--- config.mk ---
export PLATFORM = ihp-sg13g2
export DESIGN_NAME = bus_switch_scheduler_flat
export DESIGN_NICKNAME = d
export VERILOG_FILES = /design/src/rtl/bus_switch_scheduler_if.sv /design/src/rtl/bus_switch_scheduler.sv /design/src/flat_wrapper.sv
export SDC_FILE = /design/constraint.sdc
export NUM_CORES = 1
export LEC_CHECK = 0
export ABC_AREA = 1
export BUFFER_PORTS_ARGS = -buffer_cell sg13g2_buf_4
export CORE_UTILIZATION = 30
export DETAILED_ROUTE_END_ITERATION = 8
export PLACE_DENSITY = 0.48
export SKIP_CTS_REPAIR_TIMING = 1
export SLEW_MARGIN = 20
export SYNTH_ARGS = -nofsm -noshare
export SYNTH_HDL_FRONTEND = slang
export SYNTH_SLANG_ARGS = --single-unit
--- constraint.sdc ---
create_clock -name clk -period 1.3 [get_ports clk]
set_input_delay 0.13 -clock clk [delete_from_list [all_inputs] [get_ports clk]]
set_output_delay 0.13 -clock clk [all_outputs]
set_load 0.02 [all_outputs]
--- src/rtl/bus_switch_scheduler_if.sv ---
// ---------------------------------------------------------------------------
// bus_switch_scheduler_if : requester, command and release signals of the
// busSwitch command scheduler.   Rev 1.0
// ---------------------------------------------------------------------------
`default_nettype none

interface bus_switch_scheduler_if #(
  parameter int N = 4,
  parameter int R = 2
);
  logic [R*2*N-1:0] req_cmd;
  logic [R-1:0]     req_isReady;
  logic [R-1:0]     req_canReceive;
  logic [N*N-1:0]   allowedCMDMask;
  logic [2*N-1:0]   cmd;
  logic             cmd_isReady;
  logic             cmd_canReceive;
  logic [N-1:0]     done_isLast;
  logic [N-1:0]     busy;
  logic             err;
  logic [R-1:0]     err_req;

  modport slave (
    input  req_cmd, req_isReady, allowedCMDMask, cmd_canReceive, done_isLast,
    output req_canReceive, cmd, cmd_isReady, busy, err, err_req
  );

  modport master (
    output req_cmd, req_isReady, allowedCMDMask, cmd_canReceive, done_isLast,
    input  req_canReceive, cmd, cmd_isReady, busy, err, err_req
  );
endinterface

`default_nettype wire

--- src/rtl/bus_switch_scheduler.sv ---
// ---------------------------------------------------------------------------
// bus_switch_scheduler : round-robin issue of conflict-free routes to
// busSwitch, with endpoint occupancy tracking.   Rev 1.0
// ---------------------------------------------------------------------------
`default_nettype none

module bus_switch_scheduler #(
  parameter int N = 4,
  parameter int R = 2
) (
  input  wire logic              clk,
  input  wire logic              rst,
  bus_switch_scheduler_if.slave  bus
);

  localparam int             c_cmd_w = 2 * N;
  localparam int             c_sel_w = (R > 1) ? $clog2(R) : 1;
  localparam int             c_try_w = c_sel_w + 1;
  localparam logic [N-1:0]   c_one_n = N'(1);

  logic [N-1:0]         r_busy;
  logic [N-1:0]         r_route [N];
  logic [c_cmd_w-1:0]   r_cmd;
  logic                 r_cmd_vld;
  logic [c_sel_w-1:0]   r_ptr;
  logic                 r_err;
  logic [R-1:0]         r_err_req;

  logic [N-1:0]         w_src   [R];
  logic [N-1:0]         w_dst   [R];
  logic [N-1:0]         w_allow [R];
  logic [R-1:0]         w_mal;
  logic [R-1:0]         w_cand;
  logic                 w_found;
  logic [c_sel_w-1:0]   w_sel;
  logic [c_try_w-1:0]   w_try;
  logic                 w_slot_free;
  logic                 w_consume;
  logic                 w_grant;
  logic [R-1:0]         w_take;
  logic [c_cmd_w-1:0]   w_sel_cmd;
  logic [N-1:0]         w_grant_mask;
  logic [N-1:0]         w_rel;
  logic [N-1:0]         w_rel_mask;
  logic [c_sel_w-1:0]   w_ptr_nxt;

  // Decode each request; a source that is not one-hot is malformed, so the
  // allowed-destination OR over all set source bits is exact when it matters.
  always_comb begin
    for (int r = 0; r < R; r++) begin
      w_src[r]   = bus.req_cmd[r*c_cmd_w +: N];
      w_dst[r]   = bus.req_cmd[r*c_cmd_w + N +: N];
      w_allow[r] = '0;
      for (int d = 0; d < N; d++) begin
        for (int s = 0; s < N; s++) begin
          if (w_src[r][s] && bus.allowedCMDMask[d*N + s]) begin
            w_allow[r][d] = 1'b1;
          end
        end
      end
      w_mal[r]  = (w_src[r] == '0)
               || ((w_src[r] & (w_src[r] - c_one_n)) != '0)
               || (w_dst[r] == '0)
               || ((w_src[r] & w_dst[r]) != '0)
               || ((w_dst[r] & ~w_allow[r]) != '0);
      w_cand[r] = bus.req_isReady[r]
               && (w_mal[r] || (((w_src[r] | w_dst[r]) & r_busy) == '0));
    end
  end

  always_comb begin
    w_found = 1'b0;
    w_sel   = '0;
    w_try   = '0;
    for (int k = 0; k < R; k++) begin
      w_try = {1'b0, r_ptr} + c_try_w'(k);
      if (w_try >= c_try_w'(R)) begin
        w_try = w_try - c_try_w'(R);
      end
      if (!w_found && w_cand[w_try[c_sel_w-1:0]]) begin
        w_found = 1'b1;
        w_sel   = w_try[c_sel_w-1:0];
      end
    end
  end

  assign w_slot_free  = !r_cmd_vld || bus.cmd_canReceive;
  assign w_consume    = !rst && w_slot_free && w_found;
  assign w_grant      = w_consume && !w_mal[w_sel];
  assign w_sel_cmd    = bus.req_cmd[w_sel*c_cmd_w +: c_cmd_w];
  assign w_grant_mask = w_grant ? (w_src[w_sel] | w_dst[w_sel]) : '0;
  assign w_ptr_nxt    = (w_sel == c_sel_w'(R - 1)) ? '0 : w_sel + c_sel_w'(1);
  assign w_rel        = bus.done_isLast & r_busy;

  always_comb begin
    w_take = '0;
    for (int r = 0; r < R; r++) begin
      w_take[r] = w_consume && (w_sel == c_sel_w'(r));
    end
  end

  // A release frees its own endpoint plus every endpoint its route claimed.
  always_comb begin
    w_rel_mask = w_rel;
    for (int s = 0; s < N; s++) begin
      if (w_rel[s]) begin
        w_rel_mask = w_rel_mask | r_route[s];
      end
    end
  end

  always_ff @(posedge clk) begin
    if (rst) begin
      r_cmd     <= '0;
      r_cmd_vld <= 1'b0;
      r_busy    <= '0;
      r_ptr     <= '0;
      r_err     <= 1'b0;
      r_err_req <= '0;
      for (int s = 0; s < N; s++) begin
        r_route[s] <= '0;
      end
    end else begin
      r_err     <= w_consume && w_mal[w_sel];
      r_err_req <= w_take & {R{w_mal[w_sel]}};
      if (w_grant) begin
        r_cmd     <= w_sel_cmd;
        r_cmd_vld <= 1'b1;
      end else if (r_cmd_vld && bus.cmd_canReceive) begin
        r_cmd     <= '0;
        r_cmd_vld <= 1'b0;
      end
      // Granted bits are never busy, so grant and release never collide.
      r_busy <= (r_busy & ~w_rel_mask) | w_grant_mask;
      for (int s = 0; s < N; s++) begin
        if (w_rel[s]) begin
          r_route[s] <= '0;
        end else if (w_grant && w_src[w_sel][s]) begin
          r_route[s] <= w_dst[w_sel];
        end
      end
      if (w_consume) begin
        r_ptr <= w_ptr_nxt;
      end
    end
  end

  assign bus.req_canReceive = w_take;
  assign bus.cmd            = r_cmd;
  assign bus.cmd_isReady    = r_cmd_vld;
  assign bus.busy           = r_busy;
  assign bus.err            = r_err;
  assign bus.err_req        = r_err_req;

endmodule

`default_nettype wire

--- src/flat_wrapper.sv ---
// flat-port wrapper written by rule: the top's interface ports become plain ports
module bus_switch_scheduler_flat 
#(
  parameter int N = 4,
  parameter int R = 2
)
  (clk, rst, bus_req_cmd, bus_req_isReady, bus_allowedCMDMask, bus_cmd_canReceive, bus_done_isLast, bus_req_canReceive, bus_cmd, bus_cmd_isReady, bus_busy, bus_err, bus_err_req);
  bus_switch_scheduler_if #(.N(N), .R(R)) bus_i ();
  input  wire logic clk;
  input  wire logic rst;
  input wire logic [$bits(bus_i.req_cmd)-1:0] bus_req_cmd;
  input wire logic [$bits(bus_i.req_isReady)-1:0] bus_req_isReady;
  input wire logic [$bits(bus_i.allowedCMDMask)-1:0] bus_allowedCMDMask;
  input wire logic [$bits(bus_i.cmd_canReceive)-1:0] bus_cmd_canReceive;
  input wire logic [$bits(bus_i.done_isLast)-1:0] bus_done_isLast;
  output wire logic [$bits(bus_i.req_canReceive)-1:0] bus_req_canReceive;
  output wire logic [$bits(bus_i.cmd)-1:0] bus_cmd;
  output wire logic [$bits(bus_i.cmd_isReady)-1:0] bus_cmd_isReady;
  output wire logic [$bits(bus_i.busy)-1:0] bus_busy;
  output wire logic [$bits(bus_i.err)-1:0] bus_err;
  output wire logic [$bits(bus_i.err_req)-1:0] bus_err_req;
  assign bus_i.req_cmd = bus_req_cmd;
  assign bus_i.req_isReady = bus_req_isReady;
  assign bus_i.allowedCMDMask = bus_allowedCMDMask;
  assign bus_i.cmd_canReceive = bus_cmd_canReceive;
  assign bus_i.done_isLast = bus_done_isLast;
  assign bus_req_canReceive = bus_i.req_canReceive;
  assign bus_cmd = bus_i.cmd;
  assign bus_cmd_isReady = bus_i.cmd_isReady;
  assign bus_busy = bus_i.busy;
  assign bus_err = bus_i.err;
  assign bus_err_req = bus_i.err_req;
  bus_switch_scheduler #(.N(N), .R(R)) u_core (.clk(clk), .rst(rst), .bus(bus_i));
endmodule
==> results of run 1 <==
[registers in the layout, indices dropped and copies added, names as in the netlist]
signal and flops:
u_core.r_route 12, u_core.bus.err_req 2, u_core.bus.cmd_isReady 1, u_core.bus.cmd 8, u_core.r_ptr 1, u_core.bus.err 1
u_core.bus.busy 4
[cell type report]
| type | instances | share of cell area [%] |
|---|---|---|
| clock inverter | 3 | 0.294 |
| sequential | 29 | 25.7 |
| timing repair buffer | 129 | 27.0 |
| tie | 29 | 3.79 |
| multi-input combinational | 237 | 38.4 |
| inverter | 23 | 2.55 |
| clock buffer | 9 | 2.36 |
[routing by layer]
metal / up-vias / wire length (um) / track usage [%]
Metal5: - / 32 / 0
Metal4: 2 / 52 / 0
Metal3: 12 / 4500 / 10.9
Metal2: 1016 / 5190 / 15.6
Metal1: 1296 / - / -
[worst paths after layout]
| check | end |
|---|---|
| worst min register to register | u_core.r_route[3][1] |
| worst max register to register | u_core.bus.busy[1] |
| worst min-delay path | u_core.bus.cmd_isReady |
| worst max-delay path | u_core.bus.busy[1] |
[cells in the mapped netlist, drive strengths merged]
cell type   n  area (um^2)
nand2      87          646
buf         8          138
nand4       4         43.5
dfrbpq     29         1420
a21oi      24          229
nor2b      14          145
inv        23          129
a22oi       1         10.8
nor2       25          207
tiehi       1         7.26
nand3      58          526
o21ai       9         81.6
nand2b     10         96.2
nor3        5         59.9
[kinds of logic (layout without fill, tap and decap cells)]
| group | after synthesis | after routing | synth area share (%) |
|---|---|---|---|
| simple gates | 203 | 203 | 46.1 |
| compound gates | 34 | 34 | 8.59 |
| buf+inv | 31 | 164 | 7.13 |
| flops | 29 | 29 | 38.0 |
| other cells | 1 | 29 | 0.194 |
[power groups by stage]
stage	registers [mW]	logic, mW	clock network (mW)
3_3_place_gp	1.27	0.379	0
4_1_cts	1.26	0.378	0.500
2_1_floorplan	1.28	0.177	0
3_5_place_dp	1.27	0.376	0
6_report	1.26	0.402	0.484
5_1_grt	1.26	0.447	0.547
[through the flow]
step | setup WS, ps | std cells | area [um^2] | hold slack, ps | utilization [%]
2_1_floorplan | -75.3 | 326 | 3970 | 270 | -
3_3_place_gp | -336 | 440 | 5180 | 282 | 42.5
3_5_place_dp | -351 | 440 | 5180 | 276 | 42.5
4_1_cts | -179 | 452 | 5330 | 37.1 | 43.7
5_1_grt | -272 | 459 | 5550 | 26.0 | 45.4
6_report | -104 | 459 | 5550 | 52.0 | 45.4
==> flow_summary.ini, run 1 <==
[synthesis]
ys_ff_latch = 29
syn_inst = 298
avgSynthCellArea_um2 = 12.5
yosysSeqAreaShare_pct = 38.0
ys_types = 23
synth_area_um2 = 3740
ys_warn_count = 1

[layout]
fillerInstances = 785
diodes = 0
final_common_cell = nand2_1
multi_input_area_um2 = 2130
area_growth_pct = 48.3
nNetsFinal = 499
final_cell_mix = 73 x nand2_1, 71 x buf_4, 58 x nand3_1
drive_above_1_share_pct = 29.0
seq_area_um2 = 1420

[setup_path]
critPathMostFrequentCell = nor2b_2
critPathKind = reg -> reg
slowest_stage = dfrbpq_2
start_kind = flip-flop
worstRegToRegCells = 11
worstPathArrival_ps = 1500
path_cells = o21ai_1 -> nand2_2 -> nor3_2 -> nor3_2 -> nor2b_2 -> buf_1 -> nand3_1 -> nand2_2 -> nor2b_2 -> nor2b_2 -> a21oi_2
crit_path_max_incr_delay_ps = 200
path_depth = 11
startpoint = u_core.bus.busy[2]
crit_path_end_kind = flip-flop
worst_ep_required_time_ps = 1390
path_buf_inv = 1
critical_path.top_delay_family = simple AND/OR/NAND/NOR gates
regToRegSetupSlack_ps = -100
path_max_fanout = 7
worstReg2RegStart = u_core.bus.busy[2]

[clocking]
worstSkewPairLatency_ps = 220
clkTransAtPathRegs_ps = 40
htreeDepth = 3
clock_path_buffers = 2
cts_sinks = 29
cts_tree = done
clockRootBuffer = buf_4
cts_buffers = 9

[global_routing]
grt_remaining_overflow = 0
grt_pass1_vias = 2526
grt_max_degree = 9
antenna_found_initial = 0
grtUsageTotal_pct = 6.51
grt_first_pass_wirelength_um = 15700

[floorplanning]
fp.coreArea_um2 = 12200
die_area_um2 = 21500
die_w_um = 147
rows = 29
tapCellCount = 0
die-height_um = 147
pin_count = 59
start_util_pct = 30.6

[detailed_routing]
finalWirelength_um = 9770
dr.pass1.iters = 4
ant_nets = 0
post_drt_wl_per_cell_um = 21.3
drt_iter0_markers = 128
vias_per_cell = 5.07
via_count = 2326
drc_errors = 0

[sta]
slew_headroom_pct = 91.8
hold_viol = 0
setup_tns_ps = -1800
layout_setup_ws_ps = -104
drv_fanout = 0
clock_skew_ps = 5.14
drv_slew = 0
rsz0062_at_grt = true
worstMarginPinSlew_ps = 206
fmax_ghz = 0.712
period_needed_ps = 1400
period_share_pct = 108
setup_violations = 26

[run_status]
status = finished with violations
violations = setup timing

[power_and_ir_drop]
p_int_mw = 1.70
p_leak_nw = 442
powerDensity_nw_per_um2 = 386
p_sw_mw = 0.439
swShare_pct = 20.5
power_mw = 2.14
p_clk_share_pct = 22.6
vdd.ir_drop.worst_uv = 13700
pwr-share-seq_pct = 58.7
combPwrFrac_pct = 18.8

[min_path]
holdPathStages = 2
min_from = rst
min_path_type = in -> reg

[run]
max_cap_viol_count = 0

[placement]
hpwl_um = 8100
place.gp.congestion = 0.483
io_buffers = 57
Power figures use the tool's default switching activity.
==> inputs of run 2 (changes only) <==
Settings changed: BUFFER_PORTS_ARGS -buffer_cell sg13g2_buf_4 to -buffer_cell sg13g2_buf_2, CAP_MARGIN set to 20, MAX_ROUTING_LAYER set to Metal4.
==> run 2 against run 1 <==
Effect of this change:
- the flow still finishes with violations (setup timing)
- global-route usage up 2.5 points
- sequential power about the same
- sequential share of layout area up 0.25 points
- register-to-register slack got worse by 90 ps
- fmax decreased by 5.7%
- largest power group unchanged
- highest routed layer is now Metal4
==> flow_summary.ini, run 2 (synthesized netlist as in run 1, its figures left out) <==
[run_status]
status = finished with violations
violations = setup timing

[sta]
hold_viol = 0
period_needed_ps = 1490
slew_headroom_pct = 91.6
drv_fanout = 0
layout_setup_ws_ps = -189
drv_slew = 0
fmax_ghz = 0.672
rsz0062_at_grt = true
setup_violations = 26
setup_tns_ps = -3720
period_share_pct = 115
worstMarginPinSlew_ps = 211
clock_skew_ps = 4.88

[layout]
drive_above_1_share_pct = 29.7
final_common_cell = buf_1
area_growth_pct = 47.1
regMostFlops = u_core.r_route
postLayoutCellArea_um2 = 5500
nNetsFinal = 508
final_util_pct = 45.1
largest_reg_flops = 12
diodes = 0
final_cell_mix = 67 x buf_1, 66 x nand2_1, 59 x buf_2

[detailed_routing]
dr.pass1.iters = 4
wl_metal4_um = 105
drc_errors = 0
finalWirelength_um = 9820
post_drt_wl_per_cell_um = 20.8
wl_metal3_um = 4540
via_count = 2342
ant_nets = 0
vias_per_cell = 4.96
metal2Wirelength_um = 5170
drt_iter0_markers = 129

[setup_path]
path_cells = o21ai_1 -> nand2_1 -> nor3_2 -> nand2b_2 -> nand2_2 -> a21oi_2 -> buf_1 -> nand3_1 -> buf_8 -> nor2b_2 -> nor2b_1 -> a21oi_1
path_max_fanout = 5
path_buf_inv = 2
critPathKind = reg -> reg
start_kind = flip-flop
crit_path_end_kind = flip-flop
worst_ep_required_time_ps = 1400
crit_path_max_incr_delay_ps = 200
worstPathArrival_ps = 1590
critical_path.top_delay_family = simple AND/OR/NAND/NOR gates
slowest_stage = dfrbpq_2

[floorplanning]
die-height_um = 147
die_area_um2 = 21500
rows = 29
tapCellCount = 0
start_util_pct = 30.6
die_w_um = 147
pin_count = 59
fp.coreArea_um2 = 12200

[clocking]
cts_sinks = 29
cts_buffers = 9
clkTransAtPathRegs_ps = 40
cts_tree = done
htreeDepth = 3
clockRootBuffer = buf_4
worstSkewPairLatency_ps = 220
clock_path_buffers = 2

[global_routing]
grt_remaining_overflow = 0
grtUsagemetal4_pct = 0
antenna_found_initial = 0
grt_pass1_vias = 2624
metal3_usage_pct = 11.4
grt_max_degree = 9
grt_first_pass_wirelength_um = 15500
top_usage_layer = Metal2
use_metal2_pct = 14.7
grtUsageTotal_pct = 8.96

[run]
max_cap_viol_count = 0

[power_and_ir_drop]
powerDensity_nw_per_um2 = 399
power_mw = 2.19
vdd.ir_drop.worst_uv = 7670
p_leak_nw = 439

[placement]
place.gp.congestion = 0.613
io_buffers = 57
dpl-instance-area_um2 = 4880
hpwl_um = 8040

[min_path]
min_path_type = in -> reg
## run 2: worst reg2reg max path: stages (launching register included)
cell and delay [ps]:
dfrbpq_2 200, o21ai_1 40, nand2_1 90, nor3_2 140, nand2b_2 120, nand2_2 50
a21oi_2 100, buf_1 90, nand3_1 150, buf_8 130, nor2b_2 120, nor2b_1 70
a21oi_1 70
## run 2: worst paths after layout
check	slack, ps	start	cells after the start	endpoint
setup / recovery	-190	u_core.bus.busy[1]	12	u_core.bus.busy[3]
hold / removal	60	rst	2	u_core.bus.cmd_isReady
setup reg to reg	-190	u_core.bus.busy[1]	12	u_core.bus.busy[3]
hold reg to reg	290	u_core.r_route[2][1]	2	u_core.r_route[2][1]
## run 2: power breakdown
group,internal [mW],total [mW],switching [mW]
sequential,1.25,1.26,0.0104
combinational,0.197,0.411,0.214
clock,0.294,0.528,0.233
total,1.74,2.19,0.457
## run 2: per-layer routing
layer	part of all wire, %	vias to the layer above
Metal1	-	1319
Metal2	53	1009
Metal3	46	14
Metal4	1.1	0
Metal5	0	-
## run 2: through the flow
step                hold slack [ps]  instances  setup WS, ps
floorplan                       270        326         -75.3
global placement                286        443          -321
detailed placement              287        443          -344
CTS                            51.9        459          -259
global route                   48.0        472          -322
finish                         63.9        472          -189
## run 2: cell type report
cell class | count | area, um^2
clock inverter | 3 | 16.3
tie | 29 | 210
clock buffer | 13 | 160
timing repair buffer | 138 | 1390
sequential | 29 | 1430
inverter | 23 | 147
multi-input combinational | 237 | 2150
fill | 822 | 6710
==> inputs of run 3 (changes only) <==
Settings changed: CELL_PAD_IN_SITES_DETAIL_PLACEMENT set to 2, CELL_PAD_IN_SITES_GLOBAL_PLACEMENT set to 2, CORE_UTILIZATION 30 to 29, PLACE_DENSITY 0.48 to 0.74.
==> run 3 against run 2 <==
Effect of this change:
- the run still ends with setup timing unresolved
- worst hold slack better by 24 ps
- combinational power is 2% lower
- sequential share of layout area is 0.78 points higher
- final cell count is 0.85% lower
- fmax is 2.6% higher
- final area is 2.9% lower
- setup slack better by 38 ps
- sequential cell count stayed put
- power hardly changed
- clock-buffer cell count stayed put
- critical path depth stayed put
- critical path type unchanged
- critical endpoint is now u_core.bus.busy[1]
- largest cell class unchanged
- largest power group unchanged
==> flow_summary.ini, run 3 (synthesized netlist as in run 1, its figures left out) <==
[setup_path]
start_kind = flip-flop
path_max_fanout = 5
worst_ep_required_time_ps = 1390
startpoint = u_core.bus.busy[2]
worstRegToRegCells = 12
worstReg2RegStart = u_core.bus.busy[2]
crit_path_end_kind = flip-flop
critPathKind = reg -> reg
worstPathArrival_ps = 1540

[layout]
regMostFlops = u_core.r_route
final_cell_mix = 71 x buf_2, 67 x nand2_1, 58 x nand3_1
nNetsFinal = 504
largest_reg_flops = 12
layout.cells.non_filler = 468
diodes = 0
postLayoutCellArea_um2 = 5340
area_growth_pct = 42.8
final_common_cell = buf_2
drive_above_1_share_pct = 29.7

[run_status]
violations = setup timing
status = finished with violations

[clocking]
cts_buffers = 9
worstSkewPairLatency_ps = 220
htreeDepth = 3
cts_sinks = 29
cts_tree = done
clockRootBuffer = buf_4
clock_path_buffers = 2
clkTransAtPathRegs_ps = 40

[power_and_ir_drop]
pwr-share-seq_pct = 57.3
powerDensity_nw_per_um2 = 411
p_leak_nw = 448
p_clk_share_pct = 24.5
swShare_pct = 21.6
vdd.ir_drop.worst_uv = 5080
power_mw = 2.19
p_sw_mw = 0.474
combPwrFrac_pct = 18.3
p_int_mw = 1.72

[floorplanning]
tapCellCount = 0
rows = 29
die_w_um = 149
start_util_pct = 30.1
fp.coreArea_um2 = 12400
die-height_um = 149
pin_count = 59
die_area_um2 = 22100

[sta]
drv_slew = 0
setup_tns_ps = -3080
slew_headroom_pct = 91.2
layout_setup_ws_ps = -151
fmax_ghz = 0.689
whs_ps = 88.2
period_needed_ps = 1450
worstMarginPinSlew_ps = 222
rsz0062_at_grt = true
drv_fanout = 0
period_share_pct = 112
clock_skew_ps = 6.16
hold_viol = 0
setup_violations = 26

[detailed_routing]
finalWirelength_um = 11500
dr.pass1.iters = 4
post_drt_wl_per_cell_um = 24.5
ant_nets = 0
via_count = 2428
drt_iter0_markers = 119
drc_errors = 0
vias_per_cell = 5.19

[placement]
dp_cells = 442
place.gp.congestion = 0.605
hpwl_um = 9440
io_buffers = 57
dpl-instance-area_um2 = 4920

[global_routing]
grt_max_degree = 9
grt_remaining_overflow = 0
grt_first_pass_wirelength_um = 17400
grtUsageTotal_pct = 9.76
antenna_found_initial = 0
grt_pass1_vias = 2673

[min_path]
min_from = rst
holdPathStages = 2
min_path_type = in -> reg

[run]
max_cap_viol_count = 0
run 3: cell types whose count changed in the layout (fill, tap and decap cells not counted), sizes merged:
cell | before | now
buf | 151 | 147
run 3: worst max-delay path, cell delays in order, from the launching register on:
cell and delay, ps:
dfrbpq_2 200, o21ai_1 50, nand2_1 80, nor3_2 130
nor3_2 70, nor2b_2 90, buf_8 100, buf_8 70
nand3_1 130, nand2_2 70, nor2b_2 170, nor2b_1 80
a21oi_1 90
run 3: power by group through the flow:
stage	combinational, mW	sequential [mW]	clock [mW]
6_report	0.401	1.26	0.537
4_1_cts	0.362	1.25	0.555
5_1_grt	0.447	1.26	0.603
3_3_place_gp	0.352	1.27	0
3_5_place_dp	0.361	1.27	0
2_1_floorplan	0.177	1.28	0
run 3: layout make-up:
class                      count  area, um^2
clock buffer                  13         160
clock inverter                 3        16.3
fill                         937        7080
inverter                      23         143
multi-input combinational    237        2120
sequential                    29        1430
tie                           29         210
timing repair buffer         134        1260
run 3: final timing paths:
kind	end	slack (ps)
setup / recovery	u_core.bus.busy[1]	-150
hold reg to reg	u_core.r_route[0][2]	300
hold / removal	u_core.bus.cmd[1]	90
setup reg to reg	u_core.bus.busy[1]	-150
run 3: stage by stage:
stage | setup WS [ps] | utilization, %
after floorplan | -75.3 | -
after global placement | -335 | 39.6
after detailed placement | -391 | 39.6
after CTS | -235 | 41.0
after global routing | -316 | 43.0
final | -151 | 43.0
run 3: per-layer routing:
metal / global-route usage [%] / up-vias / share of wire, % / routed length [um]
Metal1: - / 1309 / - / -
Metal2: 17.4 / 1108 / 57 / 6490
Metal3: 11.4 / 11 / 43 / 4940
Metal4: 0 / 0 / 0.38 / 44
Metal5: - / - / 0 / 0
